==> config.mk <==
export PLATFORM = ihp-sg13g2
export DESIGN_NAME = seq_det_scheduler_flat
export DESIGN_NICKNAME = d
export VERILOG_FILES = /design/src/rtl/seq_det_scheduler_pkg.sv /design/src/rtl/seq_det_scheduler_if.sv /design/src/rtl/seq_det_scheduler_det.sv /design/src/rtl/seq_det_scheduler.sv /design/src/flat_wrapper.sv
export SDC_FILE = /design/constraint.sdc
export NUM_CORES = 1
export LEC_CHECK = 0
export BUFFER_PORTS_ARGS = -buffer_cell sg13g2_buf_4
export CAP_MARGIN = 15
export CORE_MARGIN = 24
export CORE_UTILIZATION = 49
export DETAILED_ROUTE_END_ITERATION = 8
export PLACE_DENSITY = 0.78
export SYNTH_ARGS = -nofsm -noshare
export SYNTH_HDL_FRONTEND = slang
export SYNTH_SLANG_ARGS = --single-unit
==> constraint.sdc <==
create_clock -name clk -period 1.3 [get_ports clk]
set_input_delay 0.39 -clock clk [delete_from_list [all_inputs] [get_ports clk]]
set_output_delay 0.39 -clock clk [all_outputs]
set_load 0.03 [all_outputs]
==> src/rtl/seq_det_scheduler_pkg.sv <==
// Shared types and constants for the round-robin detector scheduler.
package seq_det_scheduler_pkg;

  // Scheduler FSM states.
  typedef enum logic [1:0] {
    IDLE  = 2'd0,
    CLEAR = 2'd1,
    SHIFT = 2'd2,
    DONE  = 2'd3
  } state_e;

  // The two 3-bit windows the detector reports as hits.
  localparam logic [2:0] PAT_A = 3'b101;
  localparam logic [2:0] PAT_B = 3'b110;

endpackage : seq_det_scheduler_pkg

==> src/rtl/seq_det_scheduler_if.sv <==
// Frame request / result handshake bundle between the sources, the scheduler and the result consumer.
interface seq_det_scheduler_if #(
  parameter int NUM_REQ = 4,
  parameter int FRAME_W = 8,
  parameter int CNT_W   = 4
);
  localparam int ID_W = (NUM_REQ > 1) ? $clog2(NUM_REQ) : 1;

  logic [NUM_REQ-1:0]         req_valid;
  logic [NUM_REQ*FRAME_W-1:0] req_data;
  logic [NUM_REQ-1:0]         req_ready;
  logic                       res_valid;
  logic [ID_W-1:0]            res_id;
  logic [CNT_W-1:0]           res_count;
  logic                       res_ready;

  // Frame sources plus result consumer.
  modport master (
    output req_valid, req_data, res_ready,
    input  req_ready, res_valid, res_id, res_count
  );

  // The scheduler.
  modport slave (
    input  req_valid, req_data, res_ready,
    output req_ready, res_valid, res_id, res_count
  );
endinterface : seq_det_scheduler_if

==> src/rtl/seq_det_scheduler_det.sv <==
// Serial 101/110 detector: 2-bit history, fill count, Mealy hit, synchronous clear.
module seq101_110_det
  import seq_det_scheduler_pkg::*;
(
  input  logic clk,
  input  logic rst_n,
  input  logic clr,
  input  logic din,
  output logic hit
);

  logic [1:0] r_hist;
  logic [1:0] r_fill;
  logic [2:0] w_win;

  // Mealy hit: only a full history plus the current bit forms a valid window.
  always_comb begin
    w_win = {r_hist, din};
    hit   = (r_fill == 2'd2) && ((w_win == PAT_A) || (w_win == PAT_B));
  end

  // History and fill; clear empties both so no window spans two frames.
  // NOTE: sequential state uses non-blocking assignments so every flop samples pre-edge values.
  always_ff @(posedge clk or negedge rst_n) begin
    if (!rst_n) begin
      r_hist <= '0;
      r_fill <= '0;
    end else if (clr) begin
      r_hist <= '0;
      r_fill <= '0;
    end else begin
      r_hist <= {r_hist[0], din};
      if (r_fill != 2'd2) r_fill <= r_fill + 2'd1;
    end
  end

endmodule : seq101_110_det

==> src/rtl/seq_det_scheduler.sv <==
// Round-robin scheduler sharing one 101/110 detector among NUM_REQ frame sources.
module seq_det_scheduler
  import seq_det_scheduler_pkg::*;
#(
  parameter int NUM_REQ = 4,
  parameter int FRAME_W = 8,
  parameter int CNT_W   = 4
) (
  input  logic                clk,
  input  logic                rst_n,
  seq_det_scheduler_if.slave  bus,
  output logic                busy
);

  localparam int ID_W = (NUM_REQ > 1) ? $clog2(NUM_REQ) : 1;
  localparam int BC_W = (FRAME_W > 1) ? $clog2(FRAME_W) : 1;
  localparam logic [BC_W-1:0]  LAST_BIT = BC_W'(FRAME_W - 1);
  localparam logic [ID_W-1:0]  LAST_ID  = ID_W'(NUM_REQ - 1);
  localparam logic [CNT_W-1:0] CNT_MAX  = '1;

  state_e             r_state, w_next;
  logic [ID_W-1:0]    r_last_grant, r_grant_id, w_grant;
  logic               w_found;
  logic [FRAME_W-1:0] r_shift;
  logic [BC_W-1:0]    r_bit_cnt;
  logic [CNT_W-1:0]   r_count;
  logic               w_det_clr, w_hit;
  logic [FRAME_W-1:0] w_frames [NUM_REQ];

  for (genvar gi = 0; gi < NUM_REQ; gi++) begin : g_frames
    assign w_frames[gi] = bus.req_data[gi*FRAME_W +: FRAME_W];
  end

  // Round-robin search: first valid requester after the last grant, wrapping.
  always_comb begin
    int idx;
    idx     = 0;
    w_grant = '0;
    w_found = 1'b0;
    for (int k = 1; k <= NUM_REQ; k++) begin
      idx = (int'(r_last_grant) + k) % NUM_REQ;
      if (!w_found && bus.req_valid[ID_W'(idx)]) begin
        w_grant = ID_W'(idx);
        w_found = 1'b1;
      end
    end
  end

  // FSM state register.
  always_ff @(posedge clk or negedge rst_n) begin
    if (!rst_n) r_state <= IDLE;
    else        r_state <= w_next;
  end

  // FSM next-state logic.
  // NOTE: every combinational output gets a default first, so no path leaves it unassigned and no latch is inferred.
  always_comb begin
    w_next = r_state;
    case (r_state)
      IDLE:    if (w_found) w_next = CLEAR;
      CLEAR:   w_next = SHIFT;
      SHIFT:   if (r_bit_cnt == LAST_BIT) w_next = DONE;
      DONE:    if (bus.res_ready) w_next = IDLE;
      default: w_next = IDLE;
    endcase
  end

  // FSM outputs; the grant strobe is withheld while reset is asserted since nothing can be captured then.
  always_comb begin
    bus.req_ready = '0;
    bus.res_valid = 1'b0;
    w_det_clr     = 1'b0;
    busy          = (r_state != IDLE);
    case (r_state)
      IDLE:    if (w_found && rst_n) bus.req_ready[w_grant] = 1'b1;
      CLEAR:   w_det_clr = 1'b1;
      DONE:    bus.res_valid = 1'b1;
      default: ;
    endcase
  end

  assign bus.res_id    = r_grant_id;
  assign bus.res_count = r_count;

  // Datapath: frame capture, MSB-first shifting, bit counter, saturating hit count, arbiter pointer.
  always_ff @(posedge clk or negedge rst_n) begin
    if (!rst_n) begin
      r_last_grant <= LAST_ID;
      r_grant_id   <= '0;
      r_shift      <= '0;
      r_bit_cnt    <= '0;
      r_count      <= '0;
    end else begin
      case (r_state)
        IDLE: if (w_found) begin
          r_shift    <= w_frames[w_grant];
          r_grant_id <= w_grant;
          r_count    <= '0;
          r_bit_cnt  <= '0;
        end
        SHIFT: begin
          r_shift   <= {r_shift[FRAME_W-2:0], 1'b0};
          r_bit_cnt <= r_bit_cnt + 1'b1;
          if (w_hit && (r_count != CNT_MAX)) r_count <= r_count + 1'b1;
        end
        DONE: if (bus.res_ready) r_last_grant <= r_grant_id;
        default: ;
      endcase
    end
  end

  // The shared detector sees the current MSB every cycle; hits only count in SHIFT.
  seq101_110_det u_det (
    .clk   (clk),
    .rst_n (rst_n),
    .clr   (w_det_clr),
    .din   (r_shift[FRAME_W-1]),
    .hit   (w_hit)
  );

endmodule : seq_det_scheduler
==> src/flat_wrapper.sv <==
// flat-port wrapper written by rule: the top's interface ports become plain ports
module seq_det_scheduler_flat import seq_det_scheduler_pkg::*;
#(
  parameter int NUM_REQ = 4,
  parameter int FRAME_W = 8,
  parameter int CNT_W   = 4
)
  (clk, rst_n, busy, bus_req_valid, bus_req_data, bus_res_ready, bus_req_ready, bus_res_valid, bus_res_id, bus_res_count);
  seq_det_scheduler_if #(.NUM_REQ(NUM_REQ), .FRAME_W(FRAME_W), .CNT_W(CNT_W)) bus_i ();
  input  logic clk;
  input  logic rst_n;
  output logic busy;
  input wire logic [$bits(bus_i.req_valid)-1:0] bus_req_valid;
  input wire logic [$bits(bus_i.req_data)-1:0] bus_req_data;
  input wire logic [$bits(bus_i.res_ready)-1:0] bus_res_ready;
  output wire logic [$bits(bus_i.req_ready)-1:0] bus_req_ready;
  output wire logic [$bits(bus_i.res_valid)-1:0] bus_res_valid;
  output wire logic [$bits(bus_i.res_id)-1:0] bus_res_id;
  output wire logic [$bits(bus_i.res_count)-1:0] bus_res_count;
  assign bus_i.req_valid = bus_req_valid;
  assign bus_i.req_data = bus_req_data;
  assign bus_i.res_ready = bus_res_ready;
  assign bus_req_ready = bus_i.req_ready;
  assign bus_res_valid = bus_i.res_valid;
  assign bus_res_id = bus_i.res_id;
  assign bus_res_count = bus_i.res_count;
  seq_det_scheduler #(.NUM_REQ(NUM_REQ), .FRAME_W(FRAME_W), .CNT_W(CNT_W)) u_core (.clk(clk), .rst_n(rst_n), .bus(bus_i), .busy(busy));
endmodule
# Word-level counts from Yosys, hierarchy flattened

Index checks and enable logic that the tools add are counted.

Flip-flop bits (word level): 25
Input port bits: 39
Output and inout port bits: 12
Word-level logic and storage cells: 99

$add $sub $neg: 7
Magnitude comparators: 7
Equal/unequal tests: 13
Mux-type cells: 43
Bitwise gates (word level): 1
Reductions and logical operators: 20

Operators with widths:

| kind                                                                 | count |
|---|---|
| 8-bit 2-to-1 mux                                                     | 3 |
| 2-bit 2-to-1 mux                                                     | 10 |
| 8-bit binary-select mux with 2-bit select                            | 1 |
| 2-bit by 4-bit < comparator with 1-bit output, second input constant | 4 |
| 4-bit 2-to-1 mux                                                     | 4 |
| 8-bit one-hot mux with 2 select lines                                | 1 |
| 1-bit 2-to-1 mux                                                     | 15 |
| 3-bit equality test, second input constant                           | 3 |
| 1-bit binary-select mux with 2-bit select                            | 4 |
| 2-bit one-hot mux with 4 select lines                                | 1 |
| 4-bit one-hot mux with 2 select lines                                | 1 |
| 1-bit logical AND                                                    | 7 |
| 2-bit by 1-bit adder with 2-bit output, second input constant        | 3 |
| 2-bit equality test, second input constant                           | 3 |
| 2-bit by 1-bit != test with 1-bit output, second input constant      | 3 |
| 3-bit one-hot mux with 2 select lines                                | 1 |
| 2-bit AND reduction                                                  | 3 |
| 3-bit AND reduction                                                  | 2 |
| 2-bit nonzero test                                                   | 3 |
| 2-bit adder, second input constant                                   | 2 |
| 4-bit by 1-bit adder with 4-bit output, second input constant        | 1 |
| 2-bit != test, second input constant                                 | 2 |
| 4-bit != test, second input constant                                 | 1 |
| 3-bit by 1-bit adder with 3-bit output, second input constant        | 1 |
| 10 further kinds                                                     | 12 |

# Depth between registers and ports, before layout

Gate-level depths: netlist (run 1).

Depth in word-level cells: 20
Mapped depth: 8

# Cells and area by module

From an unflattened synthesis (run 1), not the netlist that was laid out.

Cells, all modules: 172
Area total of the unflattened synthesis: 2723.2 um^2

Modules (own cells, without submodules):

| module            | times used | cells an instance | area an instance (um^2) |
|---|---|---|---|
| seq_det_scheduler | 1          | 160               | 2440.1 |
| seq101_110_det    | 1          | 12                | 283.0 |

# Worst setup path before layout (run 1)

No wires, ideal clock.

Path kind: input to output
From: input bus_req_valid[2]
To: output bus_req_ready[2]
Arrival: 1.180 ns
Path slack: -0.270 ns
Stages: 6
Cell sequence: buf_4 nor2_1 a21oi_2 buf_8 nand2_2 nor3_1

Cells in the longest elaborated chain, start to end: 19
Elaborated cells on any way between the ends: 34
Classes of those cells: order compare (2); mux (24); reduce/logical (8)

Ends and longest elaborated chain:

| what                                                                                                                                                | RTL line                | source |
|---|---|---|
| start, declared                                                                                                                                     | flat_wrapper.sv:13      | `input wire logic [$bits(bus_i.req_valid)-1:0] bus_req_valid;` |
| 1-bit binary-select mux with 2-bit select                                                                                                           | seq_det_scheduler.sv:42 | `if (!w_found && bus.req_valid[ID_W'(idx)]) begin` |
| 1-bit 2-to-1 mux (implied by the code) (2 in series)                                                                                                | seq_det_scheduler.sv:42 |  |
| 1-bit 2-to-1 mux                                                                                                                                    | seq_det_scheduler.sv:42 |  |
| 1-bit logical NOT                                                                                                                                   | seq_det_scheduler.sv:42 |  |
| 1-bit logical AND                                                                                                                                   | seq_det_scheduler.sv:42 |  |
| 1-bit 2-to-1 mux                                                                                                                                    | seq_det_scheduler.sv:42 |  |
| 1-bit logical NOT                                                                                                                                   | seq_det_scheduler.sv:42 |  |
| 1-bit logical AND                                                                                                                                   | seq_det_scheduler.sv:42 |  |
| (+2 left out)                                                                                                                                       | n/a                     |  |
| 1-bit logical AND                                                                                                                                   | seq_det_scheduler.sv:42 |  |
| 2-bit 2-to-1 mux                                                                                                                                    | seq_det_scheduler.sv:42 |  |
| 2-bit by 3-bit < comparator with 1-bit output (implied by the code) or 2-bit by 1-bit greater-or-equal comparator with 1-bit output (tied branches) | seq_det_scheduler.sv:75 | `IDLE: if (w_found && rst_n) bus.req_ready[w_grant] = 1'b1;` |
| 1-bit logical AND (implied by the code)                                                                                                             | seq_det_scheduler.sv:75 |  |
| 1-bit 2-to-1 mux (implied by the code)                                                                                                              | seq_det_scheduler.sv:75 |  |
| 1-bit demux with 2-bit select                                                                                                                       | seq_det_scheduler.sv:75 |  |
| 4-bit 2-to-1 mux *                                                                                                                                  | seq_det_scheduler.sv:75 |  |
| 4-bit 2-to-1 mux *                                                                                                                                  | seq_det_scheduler.sv:74 | `case (r_state)` |
| end, declared                                                                                                                                       | flat_wrapper.sv:16      | `output wire logic [$bits(bus_i.req_ready)-1:0] bus_req_ready;` |

Every way passes the cells marked *; elsewhere a longest branch is shown, timed or not. The select of a mux whose other input is x is not followed.

# Worst setup path in the final report (run 1)

From: register u_core.r_last_grant[1]
To: output bus_req_ready[3]

Cells in the longest elaborated chain, start to end: 20
Elaborated cells on any way between the ends: 38
Classes of those cells: add/sub (4); order compare (2); mux (24); reduce/logical (8)

Ends and longest elaborated chain:

| what                                                                                                                                                | RTL line                 | source |
|---|---|---|
| start, declared                                                                                                                                     | seq_det_scheduler.sv:22  | `logic [ID_W-1:0] r_last_grant, r_grant_id, w_grant;` |
| start signal, assigned                                                                                                                              | seq_det_scheduler.sv:106 | `DONE: if (bus.res_ready) r_last_grant <= r_grant_id;` |
| 2-bit by 1-bit adder with 2-bit output                                                                                                              | seq_det_scheduler.sv:41  | `idx = (int'(r_last_grant) + k) % NUM_REQ;` |
| 1-bit binary-select mux with 2-bit select                                                                                                           | seq_det_scheduler.sv:42  |  |
| 1-bit 2-to-1 mux (implied by the code) (2 in series)                                                                                                | seq_det_scheduler.sv:42  |  |
| 1-bit 2-to-1 mux                                                                                                                                    | seq_det_scheduler.sv:42  |  |
| 1-bit logical NOT                                                                                                                                   | seq_det_scheduler.sv:42  |  |
| 1-bit logical AND                                                                                                                                   | seq_det_scheduler.sv:42  |  |
| 1-bit 2-to-1 mux                                                                                                                                    | seq_det_scheduler.sv:42  |  |
| 1-bit logical NOT                                                                                                                                   | seq_det_scheduler.sv:42  |  |
| (+3 left out)                                                                                                                                       | n/a                      |  |
| 1-bit logical AND                                                                                                                                   | seq_det_scheduler.sv:42  |  |
| 2-bit 2-to-1 mux                                                                                                                                    | seq_det_scheduler.sv:42  |  |
| 2-bit by 3-bit < comparator with 1-bit output (implied by the code) or 2-bit by 1-bit greater-or-equal comparator with 1-bit output (tied branches) | seq_det_scheduler.sv:75  |  |
| 1-bit logical AND (implied by the code)                                                                                                             | seq_det_scheduler.sv:75  |  |
| 1-bit 2-to-1 mux (implied by the code)                                                                                                              | seq_det_scheduler.sv:75  |  |
| 1-bit demux with 2-bit select                                                                                                                       | seq_det_scheduler.sv:75  |  |
| 4-bit 2-to-1 mux *                                                                                                                                  | seq_det_scheduler.sv:75  |  |
| 4-bit 2-to-1 mux *                                                                                                                                  | seq_det_scheduler.sv:74  |  |

Marks and branches as above.

==> metrics.cfg, run 1 <==
[placement]
hpwl_um=6110
placed_cells=298
dp_slack_ns=-0.212
gp_congestion=0.521
port_buffers=50
placed_area_sq_um=4170

[yosys]
yosys_register_bits=25
ys_warn_count=1
netlist_top_cells_area=dfrbpq_1 (38%), a221oi_1 (8.1%), o21ai_1 (6.5%)
synth_top_area_share_pct=38.0
syn_area_sq_um=3220
yosysSeqAreaShare_pct=38.0
syn_avg_cell_area_sq_um=15.4
ys_types=32
yosysTopAreaCell=dfrbpq_1
synth_nets=248
syn_inst=209

[drt]
post_drt_wl_per_cell_um=23.8
firstDrtPassIters=4
vias=1892
wl_um=7700
drc_errors=0
drt-initial-drc-count=112
ant_nets=0
viasPerCell=5.86

[sta]
rsz0062_at_grt=yes
finalSetupViolations=8
finalWorstSetupSlack_ns=-0.158
max_freq_mhz=686
slew_violations=0
worst_pin_slew_ns=0.230
fin_crit_ns=1.46
final.setup.tns_ns=-0.719
drv_fanout=0
hold_viol=0
finClkSkew_ns=0.00677
max_slew_margin_pct=90.8
timing.hold.ws_ns=0.285
period_share_pct=112

[cells_and_area]
fin_area_sq_um=4580
final_nets=361
area_growth_syn_to_layout_pct=42.2
antenna_cells=0
drive_gt1_share_pct=30.7
fin_util_pct=75.1
final_cells=323
final_cell_mix=buf_4 (51), buf_1 (48), o21ai_1 (23), dfrbpq_1 (23), inv_1 (21)
final_common_cell=buf_4

[job]
drv_cap=0

[global_route]
globalRouteOverflowTotal=0
grt_usage_pct=6.45
grt_pass1_vias=1952
antenna_found_initial=0
grt_pass1_wl_um=12000
grt_max_degree=9

[outcome]
violations=negative setup slack
status=finished, violations left

[worst_setup_path]
cp-start-kind=register
crit_arrival_ns=1.07
setup.worst_path.class=register to output pin
end_kind=output pin
cp_max_fo=6
critPathRequiredTime_ns=0.91

[clock_tree]
clk_path_buf_depth=2
tritoncts=built
cts.hold.buffers_added=0
cts_buffers=5
clk_latency_ns=0.19
cts_max_level=2
clkTransAtPathRegs_ns=0.05
root_buffer=buf_4
cts.sinks=25

[power_and_ir_drop]
power_mw=3.70
p_per_area_nw_per_um2=809
vdd_drop_max_uv=3810
p_leak_nw=134

[floorplan]
die_y_um=129
die-width_um=129
n_tap_cell=0
row_count=20
die-area_sq_um=16700
start_util_pct=52.8
ios=51
design.core.area_sq_um=6100

[hold_path]
hp-class=register to register

==> kinds of logic (layout without fill, tap and decap cells) <==
kind of cell    count (synthesis)  after routing  share of synthesized area, %
compound gates                 68             68                          23.9
buf+inv                        31            145                          11.0
mux                             6              6                          3.44
xor+xnor                        3              3                          1.35
simple gates                   76             76                          22.3
flops                          25             25                          38.0
==> where the power goes <==
part | internal (mW) | switching (mW) | total [mW]
Sequential | 1.48 | 0.188 | 1.67
Combinational | 0.861 | 0.864 | 1.72
Clock | 0.149 | 0.162 | 0.311
==> worst max-delay path: stages, from the launching register on <==
cell and delay [ns]:
dfrbpq_2 0.24, buf_8 0.09, nand2b_1 0.07, nor2b_2 0.09, o21ai_1 0.13, nor2b_2 0.16
buf_8 0.09
==> repair_timing <==
item / in CTS / in global routing
pin swaps: 14 / 13
setup endpoints to repair: 9 / 20
setup buffers: 21 / 8
gates resized for setup: 18 / 11
==> cell type report <==
type                            instances  area (sq um)
Clock buffer                            5          72.6
Sequential cell                        25          1230
Inverter                               18          98.0
Multi-Input combinational cell        153          1670
Fill cell                             272          1520
Timing Repair Buffer                  119          1490
Clock inverter                          3          16.3
==> final timing paths <==
| path | startpoint | endpoint | slack [ns] | cells past startpoint |
|---|---|---|---|---|
| max in group asynchronous | rst_n | u_core.r_state[1]$_DFFE_PN0P_ | 0.43 | 3 |
| min in group asynchronous | rst_n | u_core.bus.res_count[1]$_DFFE_PN0P_ | 0.59 | 2 |
| max reg2reg | u_core.r_last_grant[1]$_DFFE_PN1P_ | u_core.r_shift[1]$_DFFE_PN0P_ | -0.03 | 11 |
| min reg2reg | u_core.u_det.r_hist[0]$_DFF_PN0_ | u_core.u_det.r_hist[1]$_DFF_PN0_ | 0.29 | 1 |
| min | u_core.u_det.r_hist[0]$_DFF_PN0_ | u_core.u_det.r_hist[1]$_DFF_PN0_ | 0.29 | 1 |
| max | u_core.r_last_grant[1]$_DFFE_PN1P_ | bus_req_ready[3] | -0.16 | 6 |
==> state kept, by name, summed over array words and instances (netlist names) <==
name,count
u_core.bus.res_count,4
u_core.bus.res_id,2
u_core.u_det.r_fill,2
u_core.r_state,2
u_core.u_det.r_hist,2
u_core.r_last_grant,2
u_core.r_shift,8
u_core.r_bit_cnt,3
==> cells in the mapped netlist (all sizes together) <==
master,count
dfrbpq,25
o21ai,23
a21oi,19
a221oi,18
inv,18
nor2,18
buf,13
nand2,11
nand3,11
nor2b,9
a21o,7
mux2,6
nand4,5
and3,4
nand2b,4
nor3,4
nand3b,3
xnor2,3
and2,2
nor4,2
or2,2
a22oi,1
and4,1
==> routing by layer <==
| layer | vias to the layer above | routed length (um) | share of wire [%] | track usage [%] |
|---|---|---|---|---|
| Metal1 | 999 | - | - | - |
| Metal2 | 848 | 4180 | 54 | 16.5 |
| Metal3 | 45 | 3340 | 43 | 10.0 |
| Metal4 | 0 | 183 | 2.4 | 0.0285 |
| Metal5 | - | 0 | 0 | 0 |
Power figures use the tool's default switching activity.
==> run 2: changes to the inputs <==
--- a/config.mk
+++ b/config.mk
@@ -5,12 +5,15 @@
 export SDC_FILE = /design/constraint.sdc
 export NUM_CORES = 1
 export LEC_CHECK = 0
+export ABC_AREA = 1
 export BUFFER_PORTS_ARGS = -buffer_cell sg13g2_buf_4
 export CAP_MARGIN = 15
 export CORE_MARGIN = 24
 export CORE_UTILIZATION = 49
 export DETAILED_ROUTE_END_ITERATION = 8
+export GPL_TIMING_DRIVEN = 0
 export PLACE_DENSITY = 0.78
+export SKIP_CTS_REPAIR_TIMING = 1
 export SYNTH_ARGS = -nofsm -noshare
 export SYNTH_HDL_FRONTEND = slang
 export SYNTH_SLANG_ARGS = --single-unit
==> run 2 against run 1 <==
  * Setup slack got worse by 0.39 ns
  * The flow still finishes with violations (negative setup slack)
  * Global-route usage fell by 0.42 points
  * Fmax fell by 21%
  * Critical path depth rose by 7
  * Synthesized area fell by 1.6%
  * Routed wire length rose by 2.7%
==> metrics.cfg, run 2 <==
[outcome]
status=finished, violations left
violations=negative setup slack

[worst_setup_path]
crit_arrival_ns=1.46
crit_path_end=bus_req_ready[0]
end_kind=output pin
setup.worst_path.class=register to output pin
cp_max_fo=7
rr_worst_depth=16
r2r_start=u_core.r_last_grant[0]$_DFFE_PN1P_
critPathRequiredTime_ns=0.91
cp-start-kind=register
rrSetupSlack_ns=-0.33
timing.rr.end=u_core.r_shift[4]$_DFFE_PN0P_
crit_start=u_core.r_last_grant[0]$_DFFE_PN1P_

[clock_tree]
clk_latency_ns=0.20
tritoncts=built
clkTransAtPathRegs_ns=0.05
cts_max_level=2
cts.sinks=25
clk_path_buf_depth=2
root_buffer=buf_4
cts_buffers=5

[drt]
top_layer_used=Metal4
post_drt_wl_per_cell_um=21.9
metal3_length_um=3530
drt-metal2-wl_um=4210
firstDrtPassIters=4
viasPerCell=5.40
wl_um=7910
drc_errors=0
wl_metal4_um=168
vias=1951
drt-initial-drc-count=77
ant_nets=0

[floorplan]
ios=51
die-area_sq_um=16500
die_y_um=128
n_tap_cell=0
design.core.area_sq_um=6060
start_util_pct=52.3
die-width_um=128
row_count=20

[yosys]
ys_warn_count=1
yosys_register_bits=25
syn_avg_cell_area_sq_um=12.6
yosysSeqAreaShare_pct=38.6
syn_area_sq_um=3170
syn_inst=251
synth_nets=290
ys_types=28
netlist_top_cells_area=dfrbpq_1 (39%), nand2_1 (20%), nand3_1 (5.7%)
yosysTopAreaCell=dfrbpq_1
synth_most_common_cell=nand2_1
synth_ff_type=dfrbpq_1
synth_top_area_share_pct=38.6
yosys-top-cells-count=nand2_1 (88), dfrbpq_1 (25), nand3_1 (20), inv_1 (18), nor2_1 (18)

[cells_and_area]
largest_register_ffs=8
final_cells=361
drive_gt1_share_pct=41.3
final_cell_mix=nand2_1 (57), buf_4 (52), nand2_2 (40), buf_1 (36), dfrbpq_1 (24)
final_nets=399
final_common_cell=nand2_1
antenna_cells=0
fillers=248
area_growth_syn_to_layout_pct=54.8
largest-register=u_core.r_shift

[sta]
fin_crit_ns=1.85
worst_pin_slew_ns=0.248
rsz0062_at_grt=yes
max_freq_mhz=540
slew_violations=0
max_slew_margin_pct=90.1
finClkSkew_ns=0.00574
finalWorstSetupSlack_ns=-0.553
drv_fanout=0
hold_viol=0
finalSetupViolations=14
period_share_pct=143

[placement]
gp_congestion=0.549
port_buffers=50
hpwl_um=5800
placed_cells=314

[global_route]
grt_max_degree=9
grt_pass1_wl_um=11100
grt_pass1_vias=1843
globalRouteOverflowTotal=0
antenna_found_initial=0
grt_usage_pct=6.02

[hold_path]
hp-class=register to register

[job]
drv_cap=0

run 2: cell count changes after synthesis, sizes merged, moves of 3 or more:
| cell | previous run | this run |
|---|---|---|
| a221oi | 18 | 0 |
| and3 | 4 | 0 |
| buf | 13 | 6 |
| mux2 | 6 | 0 |
| nand2 | 11 | 97 |
| nand2b | 4 | 1 |
| nand3 | 11 | 20 |
| nand4 | 5 | 2 |
| nor2 | 18 | 22 |
| nor2b | 9 | 16 |
| o21ai | 23 | 7 |
run 2: worst max-delay path, cell delays in order (launching register included):
cell	delay [ns]
dfrbpq_2	0.24
buf_16	0.10
buf_16	0.07
xnor2_1	0.11
nand2_2	0.09
nand2_2	0.06
nand2_2	0.05
nand3_1	0.06
nand2_2	0.07
buf_8	0.09
buf_16	0.07
buf_16	0.07
nor3_2	0.08
buf_8	0.11
run 2: how the worst min path moves through the flow:
stage | slack (ns) | cells after the start | end | start
floorplan | 0.26 | 1 | u_core.u_det.r_fill[1]$_DFFE_PN0P_ | u_core.u_det.r_fill[1]$_DFFE_PN0P_
global placement | 0.27 | 1 | u_core.u_det.r_hist[1]$_DFF_PN0_ | u_core.u_det.r_hist[0]$_DFF_PN0_
detailed placement | 0.27 | 1 | u_core.u_det.r_hist[1]$_DFF_PN0_ | u_core.u_det.r_hist[0]$_DFF_PN0_
CTS | 0.29 | 1 | u_core.u_det.r_hist[1]$_DFF_PN0_ | u_core.u_det.r_hist[0]$_DFF_PN0_
global route | 0.29 | 1 | u_core.u_det.r_hist[1]$_DFF_PN0_ | u_core.u_det.r_hist[0]$_DFF_PN0_
finish | 0.28 | 1 | u_core.u_det.r_hist[1]$_DFF_PN0_ | u_core.u_det.r_hist[0]$_DFF_PN0_
run 2: metrics by stage:
step	utilization, %	hold slack (ns)	instance area, sq um	worst slack [ns]	TNS (ns)
2_1_floorplan	-	0.257	3280	-0.230	-0.959
3_3_place_gp	66.2	0.267	4010	-0.450	-4.41
3_5_place_dp	67.7	0.273	4100	-0.754	-8.40
4_1_cts	69.2	0.288	4190	-0.982	-9.36
5_1_grt	81.0	0.292	4910	-0.691	-6.55
6_report	81.0	0.282	4910	-0.553	-4.66
run 2: kinds of logic (layout without fill, tap and decap cells):
group / count (synthesis) / in the layout / synth area share [%]
simple gates: 164 / 164 / 42.1
compound gates: 33 / 33 / 10.4
buf+inv: 26 / 136 / 7.56
flops: 25 / 25 / 38.6
xor+xnor: 3 / 3 / 1.37
run 2: cell type report:
class / count / area (sq um) / area share, %
buffer: 6 / 160 / 3.25
clock buffer: 5 / 72.6 / 1.48
clock inverter: 3 / 16.3 / 0.333
inverter: 20 / 154 / 3.14
multi-input combinational: 200 / 1900 / 38.6
sequential: 25 / 1230 / 25.0
timing repair buffer: 102 / 1380 / 28.1
run 2: routing by layer:
layer   up-vias  global-route usage [%]
Metal5        -                       0
Metal4        0                       0
Metal3       24                    9.89
Metal2      883                    14.8
Metal1     1044                       -
Power of run 2 is left out: the tool's default activity adds up to more than one toggle a clock period on the data nets, which glitch-free logic cannot reach.
==> run 3: changes to the inputs <==
--- a/config.mk
+++ b/config.mk
@@ -16,4 +16,5 @@
 export SKIP_CTS_REPAIR_TIMING = 1
 export SYNTH_ARGS = -nofsm -noshare
 export SYNTH_HDL_FRONTEND = slang
+export SYNTH_HIERARCHICAL = 1
 export SYNTH_SLANG_ARGS = --single-unit
==> run 3 against run 2 <==
  * The run still ends with negative setup slack unresolved
  * Via count is 9.9% lower
  * First-iteration DRC count is 26% lower
  * Clock-buffer cell count stayed put
  * Cell count is 7.8% lower
  * Routed wire length is 4.7% lower
  * Fmax is 0.49% lower
  * Setup slack worse by 0.0092 ns
  * Sequential share of layout area is 1.7 points higher
  * Synthesized cell count is 3.2% lower
  * Hold slack better by 0.00088 ns
  * Global-route usage hardly changed
  * Register-to-register slack worse by 0.09 ns
==> metrics.cfg, run 3 <==
[floorplan]
die-area_sq_um=16400
start_util_pct=51.9
die-width_um=128
design.core.area_sq_um=6020
row_count=20
n_tap_cell=0
ios=51
die_y_um=128

[yosys]
yosys_register_bits=25
netlist_top_cells_area=dfrbpq_1 (39%), nand2_1 (19%), nor2_1 (6.0%)
yosysTopAreaCell=dfrbpq_1
yosysSeqAreaShare_pct=39.2
yosys-top-cells-count=nand2_1 (81), nor2_1 (26), dfrbpq_1 (25), nand3_1 (20), a21oi_1 (17)
synth_ff_type=dfrbpq_1
synth_top_area_share_pct=39.2
syn_area_sq_um=3130
ys_warn_count=5
syn_inst=243
synth_nets=282
synth_most_common_cell=nand2_1
ys_types=26
syn_avg_cell_area_sq_um=12.9

[cells_and_area]
area_growth_syn_to_layout_pct=47.0
drive_gt1_share_pct=36.6
final_cells=333
antenna_cells=0
largest-register=u_core/r_shift
largest_register_ffs=8
final_common_cell=nand2_1
final_cell_mix=nand2_1 (63), buf_4 (55), dfrbpq_1 (24), buf_1 (24), nand2_2 (22)
final_nets=371

[drt]
post_drt_wl_per_cell_um=22.6
wl_metal4_um=181
wl_um=7530
drc_errors=0
viasPerCell=5.28
metal3_length_um=3530
ant_nets=0
drt-initial-drc-count=57
vias=1758
firstDrtPassIters=4
drt-metal2-wl_um=3830

[sta]
period_share_pct=143
fin_crit_ns=1.86
hold_viol=0
drv_fanout=0
max_slew_margin_pct=90.7
max_freq_mhz=537
finalSetupViolations=16
finalWorstSetupSlack_ns=-0.562
slew_violations=0
timing.hold.ws_ns=0.283
worst_pin_slew_ns=0.233
finClkSkew_ns=0.00553
rsz0062_at_grt=yes

[worst_setup_path]
r2r_start=u_core/r_last_grant[0]$_DFFE_PN1P_
end_kind=output pin
rrSetupSlack_ns=-0.42
critPathRequiredTime_ns=0.91
crit_arrival_ns=1.47
rr_worst_depth=19
setup.worst_path.class=register to output pin
cp_max_fo=8
cp-start-kind=register
timing.rr.end=u_core/r_shift[5]$_DFFE_PN0P_

[clock_tree]
clk_latency_ns=0.19
root_buffer=buf_4
tritoncts=built
clkTransAtPathRegs_ns=0.05
cts.sinks=25
cts_buffers=5
cts_max_level=2
clk_path_buf_depth=2

[placement]
placed_cells=305
port_buffers=50
hpwl_um=5850
gp_congestion=0.567

[outcome]
violations=negative setup slack
status=finished, violations left

[global_route]
grt_usage_pct=6.06
grt_pass1_wl_um=10900
grt_pass1_vias=1797
antenna_found_initial=0
grt_max_degree=9
globalRouteOverflowTotal=0

[job]
drv_cap=0

[hold_path]
worst_hold_path.endpoint=u_core/u_det/r_hist[1]$_DFF_PN0_
min_from=u_core/u_det/r_hist[0]$_DFF_PN0_
hp-class=register to register
min_path_cells=1

-- run 3: cell types whose count changed in the layout (fill, tap and decap cells not counted), moves of 6 or more --
cell	change
buf_2	-6
nor2_1	+7
nand2_1	+6
buf_1	-12
nand2_2	-18
-- run 3: metrics by stage --
| step | instance area [sq um] | worst slack (ns) | TNS (ns) | util (%) |
|---|---|---|---|---|
| 3_5_place_dp | 4020 | -0.834 | -10.37 | 66.7 |
| 3_3_place_gp | 3930 | -0.457 | -3.83 | 65.2 |
| 2_1_floorplan | 3200 | -0.229 | -0.843 | - |
| 5_1_grt | 4600 | -0.676 | -6.32 | 76.3 |
| 6_report | 4600 | -0.562 | -4.40 | 76.3 |
| 4_1_cts | 4100 | -1.05 | -11.35 | 68.1 |
-- run 3: how the worst max path moves through the flow --
stage | start | end | slack (ns)
finish | u_core/r_last_grant[0]$_DFFE_PN1P_ | bus_req_ready[3] | -0.56
global route | u_core/r_last_grant[0]$_DFFE_PN1P_ | bus_req_ready[3] | -0.68
CTS | u_core/r_last_grant[0]$_DFFE_PN1P_ | bus_req_ready[1] | -1.05
detailed placement | u_core/r_last_grant[0]$_DFFE_PN1P_ | bus_req_ready[1] | -0.83
global placement | bus_req_valid[2] | bus_req_ready[1] | -0.46
floorplan | bus_req_valid[0] | bus_req_ready[1] | -0.23
-- run 3: metal layers --
layer | vias up | track usage [%] | share of wire, %
Metal5 | - | 0 | 0
Metal4 | 0 | 0 | 2.4
Metal3 | 29 | 10.6 | 47
Metal2 | 754 | 14.0 | 51
Metal1 | 975 | - | -
-- run 3: critical path, stage by stage (launching register included) --
cell and delay [ns]:
dfrbpq_2 0.21, buf_16 0.09, inv_16 0.03, nand2_2 0.03, nand2_2 0.06, nor2_2 0.12, nand4_1 0.19, nand2_1 0.10
nor2b_2 0.06, buf_8 0.08, buf_16 0.07, nor3_2 0.12, buf_8 0.12
-- run 3: layout make-up --
type | count | area, sq um
multi-input cells | 193 | 1770
fillers | 283 | 1430
repair buffers | 83 | 1260
flip-flops and latches | 25 | 1230
inverters | 18 | 136
plain buffers | 6 | 109
clock buffers | 5 | 72.6
clock inverters | 3 | 16.3
-- run 3: cell families after synthesis --
kind of cell / Yosys count / synth area share (%)
compound gates: 30 / 9.87
xor+xnor: 4 / 1.86
simple gates: 159 / 41.0
buf+inv: 25 / 8.07
flops: 25 / 39.2
Power of run 3 is left out for the same reason.
